$ cat src/rtl/ethernet_mmio_pkg.sv
// rtl/ethernet_mmio_pkg.sv - shared MMIO address map and state type for the Ethernet TX driver
//
// Purpose : address constants for the Ethernet controller MMIO port, the
//           MMIO address width, and the TX driver state encoding.
// Ports   : none (package).
package ethernet_mmio_pkg;

  localparam int mmio_addr_width_gp = 14;

  typedef logic [mmio_addr_width_gp-1:0] mmio_addr_t;

  // TX side of the controller register/buffer window.
  localparam mmio_addr_t tx_req_addr_c  = 14'h1020;  // read, bit0=1 -> TX buffer free
  localparam mmio_addr_t tx_size_addr_c = 14'h1028;  // write byte count
  localparam mmio_addr_t tx_send_addr_c = 14'h1018;  // write any value to launch
  localparam mmio_addr_t tx_buf_addr_c  = 14'h0800;  // packet buffer base

  // RX side is reserved for a future receive driver.
  localparam mmio_addr_t rx_buf_addr_c  = 14'h0000;
  localparam mmio_addr_t rx_size_addr_c = 14'h1004;
  localparam mmio_addr_t rx_ack_addr_c  = 14'h1000;

  typedef enum logic [2:0] {
    st_idle,
    st_poll,
    st_wait_rd,
    st_gap,
    st_write_data,
    st_write_size,
    st_write_send
  } tx_state_e;

endpackage

$ cat src/rtl/ethernet_mmio_poll_timer.sv
// rtl/ethernet_mmio_poll_timer.sv - idle-gap down-counter between TX buffer busy polls
//
// Purpose : after start_i, counts poll_gap_p cycles; expired_o is high during
//           the last of those cycles so the FSM can leave its gap state.
// Ports   : clk_i, reset_i (sync, active-high), start_i (load), expired_o.
module ethernet_mmio_poll_timer #(
  parameter int poll_gap_p = 4
) (
  input  logic clk_i,
  input  logic reset_i,
  input  logic start_i,
  output logic expired_o
);

  localparam int cnt_width_lp = $clog2(poll_gap_p + 1);

  logic [cnt_width_lp-1:0] cnt_r;

  always_ff @(posedge clk_i) begin
    if (reset_i) begin
      cnt_r <= '0;
    end else if (start_i) begin
      cnt_r <= cnt_width_lp'(poll_gap_p);
    end else if (cnt_r != '0) begin
      cnt_r <= cnt_r - cnt_width_lp'(1);
    end
  end

  // A count of one marks the final gap cycle, giving exactly poll_gap_p cycles.
  assign expired_o = (cnt_r == cnt_width_lp'(1));

endmodule

$ cat src/rtl/ethernet_mmio_tx_driver.sv
// rtl/ethernet_mmio_tx_driver.sv - MMIO initiator that pushes one packet into the Ethernet TX buffer
//
// Purpose : accepts a byte-size descriptor and a word stream, polls TX_REQ
//           until the buffer is free, writes the words into the TX buffer
//           window, writes TX_SIZE, then writes TX_SEND.
// Ports   : clk_i/reset_i (sync, active-high); pkt_size_i/_v_i/_ready_o
//           descriptor handshake; pkt_data_i/_v_i/_yumi_o word stream;
//           addr_o/write_en_o/read_en_o/op_size_o/write_data_o and
//           read_data_i/read_data_v_i MMIO master port; busy_o, done_o,
//           size_error_o status.
// Option  : ETH_MMIO_TX_DRIVER_STATS_EN adds sent_count_o and
//           poll_busy_count_o (32-bit wrapping counters).
module ethernet_mmio_tx_driver
  import ethernet_mmio_pkg::*;
#(
  parameter  int data_width_p     = 32,
  parameter  int eth_mtu_p        = 2048,
  parameter  int poll_gap_p       = 4,
  localparam int size_width_lp    = $clog2(eth_mtu_p + 1),
  localparam int bytes_lp         = data_width_p / 8,
  localparam int lg_bytes_lp      = $clog2(bytes_lp),
  localparam int op_size_width_lp = $clog2(((bytes_lp == 1) ? 1 : $clog2(bytes_lp)) + 1)
) (
  input  logic                          clk_i,
  input  logic                          reset_i,
  input  logic [size_width_lp-1:0]      pkt_size_i,
  input  logic                          pkt_size_v_i,
  output logic                          pkt_size_ready_o,
  input  logic [data_width_p-1:0]       pkt_data_i,
  input  logic                          pkt_data_v_i,
  output logic                          pkt_data_yumi_o,
  output logic [mmio_addr_width_gp-1:0] addr_o,
  output logic                          write_en_o,
  output logic                          read_en_o,
  output logic [op_size_width_lp-1:0]   op_size_o,
  output logic [data_width_p-1:0]       write_data_o,
  input  logic [data_width_p-1:0]       read_data_i,
  input  logic                          read_data_v_i,
  output logic                          busy_o,
  output logic                          done_o,
  output logic                          size_error_o
`ifdef ETH_MMIO_TX_DRIVER_STATS_EN
  ,
  output logic [31:0]                   sent_count_o,
  output logic [31:0]                   poll_busy_count_o
`endif
);

  localparam int idx_width_lp = $clog2(eth_mtu_p / bytes_lp + 1);

  tx_state_e                state_r;
  logic [size_width_lp-1:0] size_r;
  logic [idx_width_lp-1:0]  idx_r;
  logic [idx_width_lp-1:0]  last_idx_r;

  logic                     size_bad;
  logic [size_width_lp:0]   size_round;
  logic [size_width_lp:0]   words_calc;
  logic [idx_width_lp-1:0]  last_idx_calc;
  logic                     gap_start;
  logic                     gap_expired;
  logic                     unused_read_bits;

  // Only bit0 of the TX_REQ response carries information.
  assign unused_read_bits = ^read_data_i[data_width_p-1:1];

  assign size_bad = (pkt_size_i == '0) || (pkt_size_i > size_width_lp'(eth_mtu_p));

  // ceil(size / bytes) - 1, computed one bit wider so the rounding add cannot overflow.
  assign size_round    = {1'b0, pkt_size_i} + (size_width_lp + 1)'(bytes_lp - 1);
  assign words_calc    = size_round >> lg_bytes_lp;
  assign last_idx_calc = idx_width_lp'(words_calc - (size_width_lp + 1)'(1));

  assign gap_start = (state_r == st_wait_rd) && read_data_v_i && !read_data_i[0];

  ethernet_mmio_poll_timer #(
    .poll_gap_p(poll_gap_p)
  ) poll_timer (
    .clk_i    (clk_i),
    .reset_i  (reset_i),
    .start_i  (gap_start),
    .expired_o(gap_expired)
  );

  always_ff @(posedge clk_i) begin
    if (reset_i) begin
      state_r      <= st_idle;
      size_r       <= '0;
      idx_r        <= '0;
      last_idx_r   <= '0;
      done_o       <= 1'b0;
      size_error_o <= 1'b0;
    end else begin
      done_o       <= 1'b0;
      size_error_o <= 1'b0;
      unique case (state_r)
        st_idle: begin
          if (pkt_size_v_i) begin
            if (size_bad) begin
              size_error_o <= 1'b1;
            end else begin
              size_r     <= pkt_size_i;
              last_idx_r <= last_idx_calc;
              idx_r      <= '0;
              state_r    <= st_poll;
            end
          end
        end
        st_poll: state_r <= st_wait_rd;
        st_wait_rd: begin
          if (read_data_v_i) begin
            state_r <= read_data_i[0] ? st_write_data : st_gap;
          end
        end
        st_gap: begin
          if (gap_expired) begin
            state_r <= st_poll;
          end
        end
        st_write_data: begin
          if (pkt_data_v_i) begin
            idx_r <= idx_r + idx_width_lp'(1);
            if (idx_r == last_idx_r) begin
              state_r <= st_write_size;
            end
          end
        end
        st_write_size: state_r <= st_write_send;
        st_write_send: begin
          state_r <= st_idle;
          done_o  <= 1'b1;
        end
        default: state_r <= st_idle;
      endcase
    end
  end

  // MMIO strobes decode straight from the state register; the data phase
  // follows pkt_data_v_i so a producer bubble never generates a write.
  always_comb begin
    read_en_o       = 1'b0;
    write_en_o      = 1'b0;
    pkt_data_yumi_o = 1'b0;
    addr_o          = '0;
    write_data_o    = '0;
    unique case (state_r)
      st_poll: begin
        read_en_o = 1'b1;
        addr_o    = tx_req_addr_c;
      end
      st_write_data: begin
        if (pkt_data_v_i) begin
          write_en_o      = 1'b1;
          pkt_data_yumi_o = 1'b1;
          addr_o          = tx_buf_addr_c + (mmio_addr_t'(idx_r) << lg_bytes_lp);
          write_data_o    = pkt_data_i;
        end
      end
      st_write_size: begin
        write_en_o   = 1'b1;
        addr_o       = tx_size_addr_c;
        write_data_o = data_width_p'(size_r);
      end
      st_write_send: begin
        write_en_o   = 1'b1;
        addr_o       = tx_send_addr_c;
        write_data_o = data_width_p'(1);
      end
      default: begin
      end
    endcase
  end

  assign op_size_o        = op_size_width_lp'(lg_bytes_lp);
  assign pkt_size_ready_o = (state_r == st_idle);
  assign busy_o           = (state_r != st_idle);

`ifdef ETH_MMIO_TX_DRIVER_STATS_EN
  always_ff @(posedge clk_i) begin
    if (reset_i) begin
      sent_count_o      <= '0;
      poll_busy_count_o <= '0;
    end else begin
      if (state_r == st_write_send) begin
        sent_count_o <= sent_count_o + 32'd1;
      end
      if (gap_start) begin
        poll_busy_count_o <= poll_busy_count_o + 32'd1;
      end
    end
  end
`endif

endmodule

$ cat config.mk
export PLATFORM = ihp-sg13g2
export DESIGN_NAME = ethernet_mmio_tx_driver
export DESIGN_NICKNAME = d
export VERILOG_FILES = /design/src/rtl/ethernet_mmio_pkg.sv /design/src/rtl/ethernet_mmio_poll_timer.sv /design/src/rtl/ethernet_mmio_tx_driver.sv
export SDC_FILE = /design/constraint.sdc
export NUM_CORES = 1
export LEC_CHECK = 0
export BUFFER_PORTS_ARGS = -buffer_cell sg13g2_buf_2
export CORE_MARGIN = 20
export CORE_UTILIZATION = 44
export CTS_BUF_LIST = sg13g2_buf_16
export DETAILED_ROUTE_END_ITERATION = 8
export GPL_TIMING_DRIVEN = 0
export PLACE_DENSITY = 0.78
export SLEW_MARGIN = 20
export SYNTH_ARGS = -nofsm -noshare
export SYNTH_HDL_FRONTEND = slang
export SYNTH_HIERARCHICAL = 1
export SYNTH_SLANG_ARGS = --single-unit
$ cat constraint.sdc
create_clock -name clk_i -period 1.4 [get_ports clk_i]
set_input_delay 0.28 -clock clk_i [delete_from_list [all_inputs] [get_ports clk_i]]
set_output_delay 0.28 -clock clk_i [all_outputs]
set_load 0.1 [all_outputs]
After elaboration in Yosys (flattened, before gate mapping). Cells that the tools add are included.

Register bits after elaboration: 40. Logic and storage cells: 71.

Add/subtract/negate cells: 5. Magnitude comparators: 1. Eq/ne operators: 14. Mux-type cells: 24. Bitwise gates (word level): 3. Reduce and logical (&&, ||, !) cells: 16.

Operators with widths (count): one-hot mux 32 bit (3 select lines) (1); one-hot mux 13 bit (4 select lines) (1); two-way mux 32 bit (1); two-way mux 10 bit (3); two-way mux 3 bit (9); one-hot mux 10 bit (2 select lines) (1); one-hot mux 3 bit (6 select lines) (1); adder 12 x 12 -> 13 bit, first input constant (1); two-way mux 13 bit (1); adder 12 x 2 -> 12 bit, second input constant (1); > comparator 12 bit, second input constant (1); logical NOT 12 bit (1); inequality test 2 bit, second input constant (6); adder 10 x 1 -> 10 bit, second input constant (1); equality test 10 bit (1); subtractor 10 x 1 -> 10 bit, second input constant (1); equality test 3 bit, second input constant (3); equality test 3 x 1 -> 1 bit, second input constant (2); equality test 3 x 2 -> 1 bit, second input constant (2); AND reduction 6 bit (1); nonzero test 3 bit (2); two-way mux 1 bit (5); AND reduction 4 bit (1); nonzero test 2 bit (2); other kinds (10) (14).

Logic depth before layout (Yosys ltp). Gate-level depths: netlist (run 1).

Word-level depth: 5. Depth in mapped cells: 8.

Modules after synthesis. The synthesis (run 1) kept the hierarchy.

Modules (own cells, without submodules): ethernet_mmio_tx_driver (times used 1, cells each 312, area an instance 4432.0 µm²); ethernet_mmio_poll_timer (times used 1, cells each 15, area an instance 257.6 µm²).

Least setup slack after synthesis (run 1). Ideal clock, no wire load.

Path type: reg2out. Start point: reg state_r[0]. End point: out addr_o[6]. Arrival time: 1.481 ns. Required time: 1.120 ns. Slack: -0.361 ns. Stages on the path, launching flop included: 8. Path buffers: 2. Path through: dfrbpq_1 > nand2b_1 > nor2_1 > nand2_2 > inv_1 > buf_4 > buf_2 > and2_1.

Cells in the longest elaborated chain, start to end: 2.

Ends and longest elaborated chain: start, declared (line ethernet_mmio_tx_driver.sv:51) `tx_state_e state_r;`; start signal, assigned (line ethernet_mmio_tx_driver.sv:87) `state_r <= st_idle;`; start signal, assigned (line ethernet_mmio_tx_driver.sv:105) `state_r <= st_poll;`; start signal, assigned (line ethernet_mmio_tx_driver.sv:109) `st_poll: state_r <= st_wait_rd;`; equality test 3 bit or equality test 3 x 1 -> 1 bit (tied branches) (line ethernet_mmio_tx_driver.sv:146) `unique case (state_r)`; one-hot mux 13 bit (4 select lines) (*) (line ethernet_mmio_tx_driver.sv:146); end, declared (line ethernet_mmio_tx_driver.sv:32) `output logic [mmio_addr_width_gp-1:0] addr_o,`.

Mark *: on every way between the ends. The rest lies on a longest branch, timed or not.

Final worst setup path (run 1).
Start point: in pkt_size_i[4]. End point: reg size_r[9].

Cells in the longest elaborated chain, start to end: 4.

Ends and longest elaborated chain: start, declared (line ethernet_mmio_tx_driver.sv:26) `input logic [size_width_lp-1:0] pkt_size_i,`; > comparator 12 bit or logical NOT 12 bit (tied branches) (line ethernet_mmio_tx_driver.sv:67) `assign size_bad = (pkt_size_i == '0) || (pkt_size_i > size_width_lp'(eth_mtu_p));`; logical OR 1 bit (*) (line ethernet_mmio_tx_driver.sv:67); NOT 1 bit (no source line) (*); AND reduction 3 bit (no source line) (*); end signal, assigned (line ethernet_mmio_tx_driver.sv:102) `size_r <= pkt_size_i;`; end, declared (line ethernet_mmio_tx_driver.sv:52) `logic [size_width_lp-1:0] size_r;`.

Marked as above. A chain may end at the register's enable or synchronous reset.

==> run summary, run 1 <==
Routed wl Metal3: 6.03 mm
Initial antenna violation count: 0
Final hold violations: 0
Failing checks: negative setup slack
Hold depth: 2
Fin Setup TNS: -3.09 ns
Critical path class: input pin to flop
I/O pin cnt: 136
# fillers: 366
CTS Hold Buffers Added: 0
Die area: 20,500 um^2
Power Density: 601 nW/um^2
Startpoint types: input pin
Worst Skew: 0.00157 ns
Port Buf Inserts: 99
Max-slew violations: 0
Worst skew pair latency: 0.16 ns
Starting DRT DRC Count: 271
Layout Nets: 601
Max Clk Rate: 0.660 GHz
Die width: 143 um
Clk root buf: buf_16
H-tree depth: 3
Internal Power: 0.00332 W
Seq/Total Area, Yosys: 41.8%
Slew @ Worst Pin: 0.236 ns
Total Routing Usage GR: 9.59%
Layout area overhead: 71.7%
Switching Share: 31.3%
Post-synthesis cell area: 4690 um^2
Sequential share of power: 37.3%
CORE AREA: 10,100 um^2
Max-cap violation count: 0
TritonRoute pass-1 iters: 4
N_diodes: 0
Routability cong.: 0.542
Max clock buf depth: 2
R2r worst-path depth: 9
Die H: 143 um
Maximum VDD drop: 7.74 mV
DR vias: 3,163
Metal2 wire length: 9.06 mm
Final setup vio count: 51
Clk sinks: 40
Yosys Warn Count: 4
Share of cells above drive strength 1: 38.3%
RSZ-0062 raised after global routing: yes
DR top layer: Metal5
Distinct cells, synth: 36
Lkg Pwr: 232 nW
DP Wirelength: 10.0 mm
# DRC: 0
Final WL: 16.4 mm
Crit. End Element: flop
Status: complete, but fails checks
Flops & latches, synth: 40
Tap cells: 0
Post-layout util: 79.8%
Worst EP required: 1.42 ns
Wire length per cell: 31.3 um
Rows: 26
Total congestion overflow: 0
Crit path DAT: 1.54 ns
Clock transition at path regs: 0.02 ns
Antenna Violating Nets Remaining: 0
Final min period: 1.51 ns
Worst-path maximum fanout: 8
Sw Pwr: 0.00151 W
Clock power share: 28.3%
Initial Util: 46.5%
CTS tree: built
Metal4 WL: 1.29 mm
Pin count of the biggest net entering global routing: 9
Syn_area_per_cell: 14.3 um^2
First-pass GRT wire length: 21.2 mm
Final period utilization: 108%
Worst setup margin: -0.115 ns
Vias in the first global route: 2,943
Pins over their fanout limit: 0
Comb pwr share: 34.4%
Cts bufs inserted: 9
Worst relative slew slack: 90.6%
Type of the worst min-delay path: input pin to flop
Post-Synthesis Cells: 327
Vias per inst: 6.02
[critical path, cell delays in order]
cell and delay (ns):
buf_2 0.09, or4_2 0.29, nor3_2 0.16, buf_2 0.12, mux2_2 0.14, buf_2 0.11, buf_4 0.12, nand2_1 0.10
a21oi_1 0.12
[stage by stage]
stage / std cells / cell area [um^2] / worst slack, ns / hold WS [ns] / total power, W
floorplan: 369 / 5150 / -0.106 / 0.269 / 0.00279
global placement: 468 / 6050 / -0.220 / 0.281 / 0.00306
detailed placement: 482 / 6150 / -0.663 / 0.284 / 0.00310
CTS: 516 / 7710 / -0.0606 / 0.254 / 0.00463
global route: 525 / 8050 / -0.174 / 0.252 / 0.00497
finish: 525 / 8050 / -0.115 / 0.267 / 0.00484
[sequential cells by signal, summed over array words and instances, names as in the netlist]
| name | count |
|---|---|
| done_o | 1 |
| last_idx_r | 10 |
| idx_r | 10 |
| size_error_o | 1 |
| size_r | 12 |
| state_r | 3 |
| poll_timer/cnt_r | 3 |
[cell families after synthesis]
| family | count (synthesis) | share of synthesized area (%) |
|---|---|---|
| buf+inv | 45 | 8.47 |
| other cells | 3 | 0.464 |
| mux | 2 | 0.851 |
| xor+xnor | 20 | 6.19 |
| simple gates | 160 | 30.4 |
| flops | 40 | 41.8 |
| compound gates | 57 | 11.8 |
[layout by cell type (no fill, tap or decap), drive strengths merged, types with 6 or more instances in the layout]
master	n
tiehi	41
a21oi	29
nor2b	7
dfrbpq	40
nand2	35
xnor2	11
nand4	6
nor2	34
o21ai	10
a22oi	16
and2	28
buf	170
nor3	22
inv	31
nand3	7
xor2	9
[Yosys cell counts, drive strengths merged]
library cell,number,area [um^2]
and3,3,38.1
tielo,1,7.26
nand2,35,261
nand4,6,65.3
nor3,22,221
o21ai,10,90.7
inv,24,132
or4,3,45.4
a21oi,29,263
and4,2,29.0
a22oi,16,174
or3,2,25.4
nor4,2,21.8
and2,28,254
or2,3,27.2
nand3b,1,12.7
buf,21,265
xor2,9,131
nor2,34,254
xnor2,11,160
nand2b,5,45.4
tiehi,2,14.5
dfrbpq,40,1960
nand3,7,63.5
a21o,2,25.4
mux2,2,39.9
nor2b,7,63.5
[power by group through the flow]
stage	registers (W)	logic, W	clock network, W
finish	0.00180	0.00166	0.00137
global route	0.00181	0.00174	0.00142
CTS	0.00179	0.00147	0.00136
detailed placement	0.00181	0.00130	0
global placement	0.00180	0.00125	0
floorplan	0.00180	0.000990	0
[layout make-up]
class	count	area [um^2]	area share, %
multi-input combinational	239	2410	29.9
timing repair buffer	140	2340	29.1
sequential	40	1960	24.4
clock buffer	9	408	5.07
buffer	21	396	4.91
tie	45	327	4.06
inverter	24	171	2.12
clock inverter	7	38.1	0.473
[path summary, 6_finish.rpt]
check | from | endpoint | slack (ns)
setup / recovery | pkt_size_i[4] | size_r[9] | -0.11
hold / removal | reset_i | poll_timer/cnt_r[2] | 0.27
setup reg to reg | state_r[0] | size_r[9] | -0.08
hold reg to reg | size_r[2] | size_r[2] | 0.30
[layer usage]
layer,vias to the layer above,GRT usage [%]
Metal5,-,0
Metal4,8,0.231
Metal3,194,12.3
Metal2,1493,27.7
Metal1,1468,-
[timing repair]
action | in CTS | in global routing
pin swaps | 13 | 14
endpoints found under the hold margin | 0 | 0
endpoints found under the setup margin | 63 | 65
setup buffers | 22 | 12
gates resized for setup | 122 | 24
(Power assumes the default switching activity.)
==> run 2, diff against run 1 <==
Settings changed: BUFFER_PORTS_ARGS -buffer_cell sg13g2_buf_2 to -buffer_cell sg13g2_buf_4, CORE_ASPECT_RATIO from default to 0.9, SLEW_MARGIN 20 to default.
==> run summary, run 2 (synthesized netlist as in run 1, its figures left out) <==
Final min period: 1.45 ns
Final setup vio count: 32
Cell area after placement: 6690 um^2
# DRC: 0
Startpoint types: flop
Vias in the first global route: 2,977
Die H: 138 um
Lkg Pwr: 218 nW
Port Buf Inserts: 99
Type of the worst min-delay path: input pin to flop
Total congestion overflow: 0
# fillers: 308
Layout area overhead: 87.2%
Die area: 20,500 um^2
Clk sinks: 40
Top flop regs: size_r x12, idx_r x10, last_idx_r x10
Biggest register: size_r
I/O pin cnt: 136
TritonRoute pass-1 iters: 4
Routability cong.: 0.593
Pin count of the biggest net entering global routing: 9
Placed insts: 482
Power Density: 580 nW/um^2
Final hold violations: 0
Wire length per cell: 31.2 um
Worst relative slew slack: 88.7%
Total power: 0.00509 W
Starting DRT DRC Count: 347
Crit. End Element: output pin
Most frequent cells in the layout: buf_4 (63), tiehi (41), buf_1 (40), dfrbpq_1 (38), buf_16 (37)
Final WL: 16.7 mm
Fin Setup TNS: -0.741 ns
H-tree depth: 3
Worst setup margin: -0.0475 ns
Layout Nets: 611
Vias per inst: 5.97
Clk root buf: buf_16
Max Clk Rate: 0.691 GHz
Worst EP required: 1.12 ns
Final period utilization: 103%
Cts bufs inserted: 9
DR vias: 3,193
Worst Skew: 0.00255 ns
Tap cells: 0
Max-cap violation count: 0
Maximum VDD drop: 11.0 mV
Initial Util: 45.8%
RSZ-0062 raised after global routing: yes
Max clock buf depth: 2
Max-slew violations: 0
Initial antenna violation count: 0
N_diodes: 0
Total Routing Usage GR: 9.36%
Non-filler cells, final: 535
DP Wirelength: 9.75 mm
Share of cells above drive strength 1: 43.0%
Status: complete, but fails checks
First-pass GRT wire length: 21.2 mm
Failing checks: negative setup slack
Worst skew pair latency: 0.16 ns
Max FFs per register: 12
CTS tree: built
Pins over their fanout limit: 0
Die width: 149 um
Worst-path maximum fanout: 8
Antenna Violating Nets Remaining: 0
Rows: 25
Clock transition at path regs: 0.02 ns
Commonest non-fill, non-tap cell in the layout: buf_4
Finished layout cell area: 8780 um^2
Slew @ Worst Pin: 0.283 ns
CORE AREA: 10,300 um^2
Critical path class: flop to output pin
Crit path DAT: 1.17 ns
[run 2: area by class of cell]
type | instances | area (um^2) | area share, %
buffer | 21 | 414 | 4.71
clock buffer | 9 | 408 | 4.65
clock inverter | 7 | 38.1 | 0.434
inverter | 24 | 171 | 1.94
multi-input combinational | 239 | 2530 | 28.8
sequential | 40 | 1960 | 22.4
tie | 45 | 327 | 3.72
timing repair buffer | 150 | 2930 | 33.4
[run 2: final timing paths]
kind,startpoint,end,slack [ns],cells after the start
setup / recovery,state_r[0],write_data_o[25],-0.05,10
hold / removal,reset_i,poll_timer/cnt_r[2],0.26,2
setup reg to reg,state_r[0],idx_r[5],0.05,10
hold reg to reg,size_r[0],size_r[0],0.31,2
[run 2: per-stage QoR]
| stage | utilization, % | hold slack, ns | worst slack [ns] |
|---|---|---|---|
| after floorplan | - | 0.269 | -0.106 |
| after global placement | 64.3 | 0.282 | -0.179 |
| after detailed placement | 65.3 | 0.294 | -0.602 |
| after CTS | 79.5 | 0.249 | -0.0413 |
| after global routing | 85.7 | 0.249 | -0.102 |
| final | 85.7 | 0.256 | -0.0475 |
[run 2: what timing repair did]
| action | CTS | global route |
|---|---|---|
| setup endpoints to repair | 63 | 61 |
| hold buffers | 0 | 0 |
| setup buffers | 21 | 19 |
| gates resized for setup | 88 | 58 |
| pin swaps | 15 | 23 |
[run 2: power by group]
group          internal, W  switching, W
clock network     0.000948      0.000412
logic             0.000834       0.00109
registers          0.00173     0.0000680
total              0.00351       0.00157
[run 2: layer usage]
metal | global-route usage, % | wire (um) | vias to the layer above
Metal1 | - | - | 1493
Metal2 | 25.1 | 9050 | 1513
Metal3 | 13.2 | 6470 | 187
Metal4 | 0.466 | 1200 | 0
Metal5 | 0 | 0 | -
[run 2: worst max-delay path, stage by stage, from the launching register on]
cell and delay, ns:
dfrbpq_2 0.18, nand2b_2 0.11, nor2_2 0.07, nand2_2 0.07, inv_2 0.05, buf_8 0.08, buf_16 0.07, buf_16 0.07
buf_16 0.07, and2_2 0.12, buf_16 0.10
==> run 3, diff against run 2 <==
Settings changed: CTS_BUF_LIST sg13g2_buf_16 to default.
==> run summary, run 3 (synthesized netlist as in run 1, its figures left out) <==
CTS Hold Buffers Added: 0
Status: complete, but fails checks
Max FFs per register: 12
Biggest register: size_r
Worst r2r dst: last_idx_r[4]
Vias per inst: 5.60
Worst-path maximum fanout: 8
Critical path's slowest cell: dfrbpq_2
# DRC: 0
Crit path DAT: 1.25 ns
Port Buf Inserts: 99
Critical path endpoint: write_data_o[25]
DR vias: 2,902
Max clock buf depth: 2
Initial antenna violation count: 0
Type of the worst min-delay path: input pin to flop
Cell depth of the worst setup path: 10
Power Density: 497 nW/um^2
WHS: 0.188 ns
Crit path top cell by count: buf_16
Failing checks: negative setup slack
Worst skew pair latency: 0.23 ns
Register area: 1960 um^2
Starting DRT DRC Count: 224
Die width: 149 um
Fin Setup TNS: -3.00 ns
Wire length per cell: 27.8 um
Worst EP required: 1.12 ns
Layout Nets: 594
Commonest non-fill, non-tap cell in the layout: buf_4
Max-cap violation count: 0
TritonRoute pass-1 iters: 4
Max-slew violations: 0
R2r worst-path depth: 10
Die H: 138 um
Final hold violations: 0
Lkg Pwr: 233 nW
Final period utilization: 110%
DP Wirelength: 9.75 mm
Slew @ Worst Pin: 0.268 ns
Max Clk Rate: 0.652 GHz
Worst Skew: 0.00495 ns
Final WL: 14.4 mm
Tap cells: 0
Rows: 25
Layout area overhead: 73.7%
Startpoint types: flop
Pins over their fanout limit: 0
Top delay family on crit path: buffers and inverters
Antenna Violating Nets Remaining: 0
Critical path startpoint: state_r[0]
Total congestion overflow: 0
Total Routing Usage GR: 9.24%
Final setup vio count: 40
Die area: 20,500 um^2
Pin count of the biggest net entering global routing: 9
Crit Reg-Reg Startpoint: state_r[0]
Share of cells above drive strength 1: 39.6%
Most frequent cells in the layout: buf_4 (74), tiehi (41), buf_8 (38), dfrbpq_1 (38), nand2_1 (33)
Clk sinks: 40
RSZ-0062 raised after global routing: yes
Maximum VDD drop: 6.33 mV
Critical path class: flop to output pin
Top flop regs: size_r x12, idx_r x10, last_idx_r x10
Multi-input gate area: 2410 um^2
Worst setup margin: -0.134 ns
Vias in the first global route: 2,940
Number of buffer and inverter stages on the critical path: 6
Initial Util: 45.8%
Crit-path cells: nand2b_2 -> nor2_2 -> nand2_2 -> inv_4 -> buf_8 -> buf_16 -> buf_16 -> buf_16 -> and2_2 -> buf_16
Final min period: 1.53 ns
Cts bufs inserted: 9
N_diodes: 0
CORE AREA: 10,300 um^2
Clk root buf: buf_4
Hold depth: 2
Worst reg-to-reg setup slack: -0.02 ns
CTS tree: built
Crit. End Element: output pin
Max stage delay on crit path: 0.19 ns
H-tree depth: 3
I/O pin cnt: 136
Routability cong.: 0.593
Clock transition at path regs: 0.04 ns
First-pass GRT wire length: 21.0 mm
Worst relative slew slack: 89.3%
# fillers: 401
run 3: cell types whose count changed in the layout (fill, tap and decap cells not counted), sizes merged:
cell / previous run / this run
buf: 180 / 170
inv: 31 / 24
run 3: layout make-up:
class	count	area share [%]
Timing Repair Buffer	133	33.1
Sequential cell	40	24.1
Tie cell	45	4.01
Multi-Input combinational cell	239	29.6
Inverter	24	2.09
Clock buffer	16	2.23
Buffer	21	4.88
run 3: through the flow:
step | worst slack, ns | instances | cell area [um^2] | util [%] | total power [W]
floorplan | -0.106 | 369 | 5150 | - | 0.00279
global placement | -0.179 | 468 | 6590 | 64.3 | 0.00315
detailed placement | -0.602 | 482 | 6690 | 65.3 | 0.00320
CTS | -0.114 | 517 | 7920 | 77.3 | 0.00396
global route | -0.199 | 518 | 8150 | 79.5 | 0.00420
finish | -0.134 | 518 | 8150 | 79.5 | 0.00405
run 3: worst min-delay path by stage:
stage	slack, ns	from	end
5_1_grt	0.17	reset_i	poll_timer/cnt_r[2]
3_3_place_gp	0.28	last_idx_r[9]	last_idx_r[9]
6_report	0.19	reset_i	poll_timer/cnt_r[2]
3_5_place_dp	0.29	size_r[4]	size_r[4]
2_1_floorplan	0.27	last_idx_r[9]	last_idx_r[9]
4_1_cts	0.18	reset_i	poll_timer/cnt_r[2]
run 3: repair_timing:
action | in CTS | in global routing
gates resized for setup | 91 | 23
pin swaps | 18 | 10
setup endpoints to repair | 61 | 68
setup buffers | 24 | 7
run 3: per-layer routing:
metal | share of wire [%] | routed length [um] | up-vias | GRT usage [%]
Metal5 | 0 | 0 | - | 0
Metal4 | 5.6 | 814 | 0 | 0.177
Metal3 | 39 | 5690 | 109 | 13.2
Metal2 | 55 | 7910 | 1333 | 24.9
Metal1 | - | - | 1460 | -
run 3: power by group:
group          switching, W  internal, W  total (W)
Sequential        0.0000598      0.00172    0.00178
Clock              0.000285     0.000292   0.000577
Combinational      0.000998     0.000688    0.00169
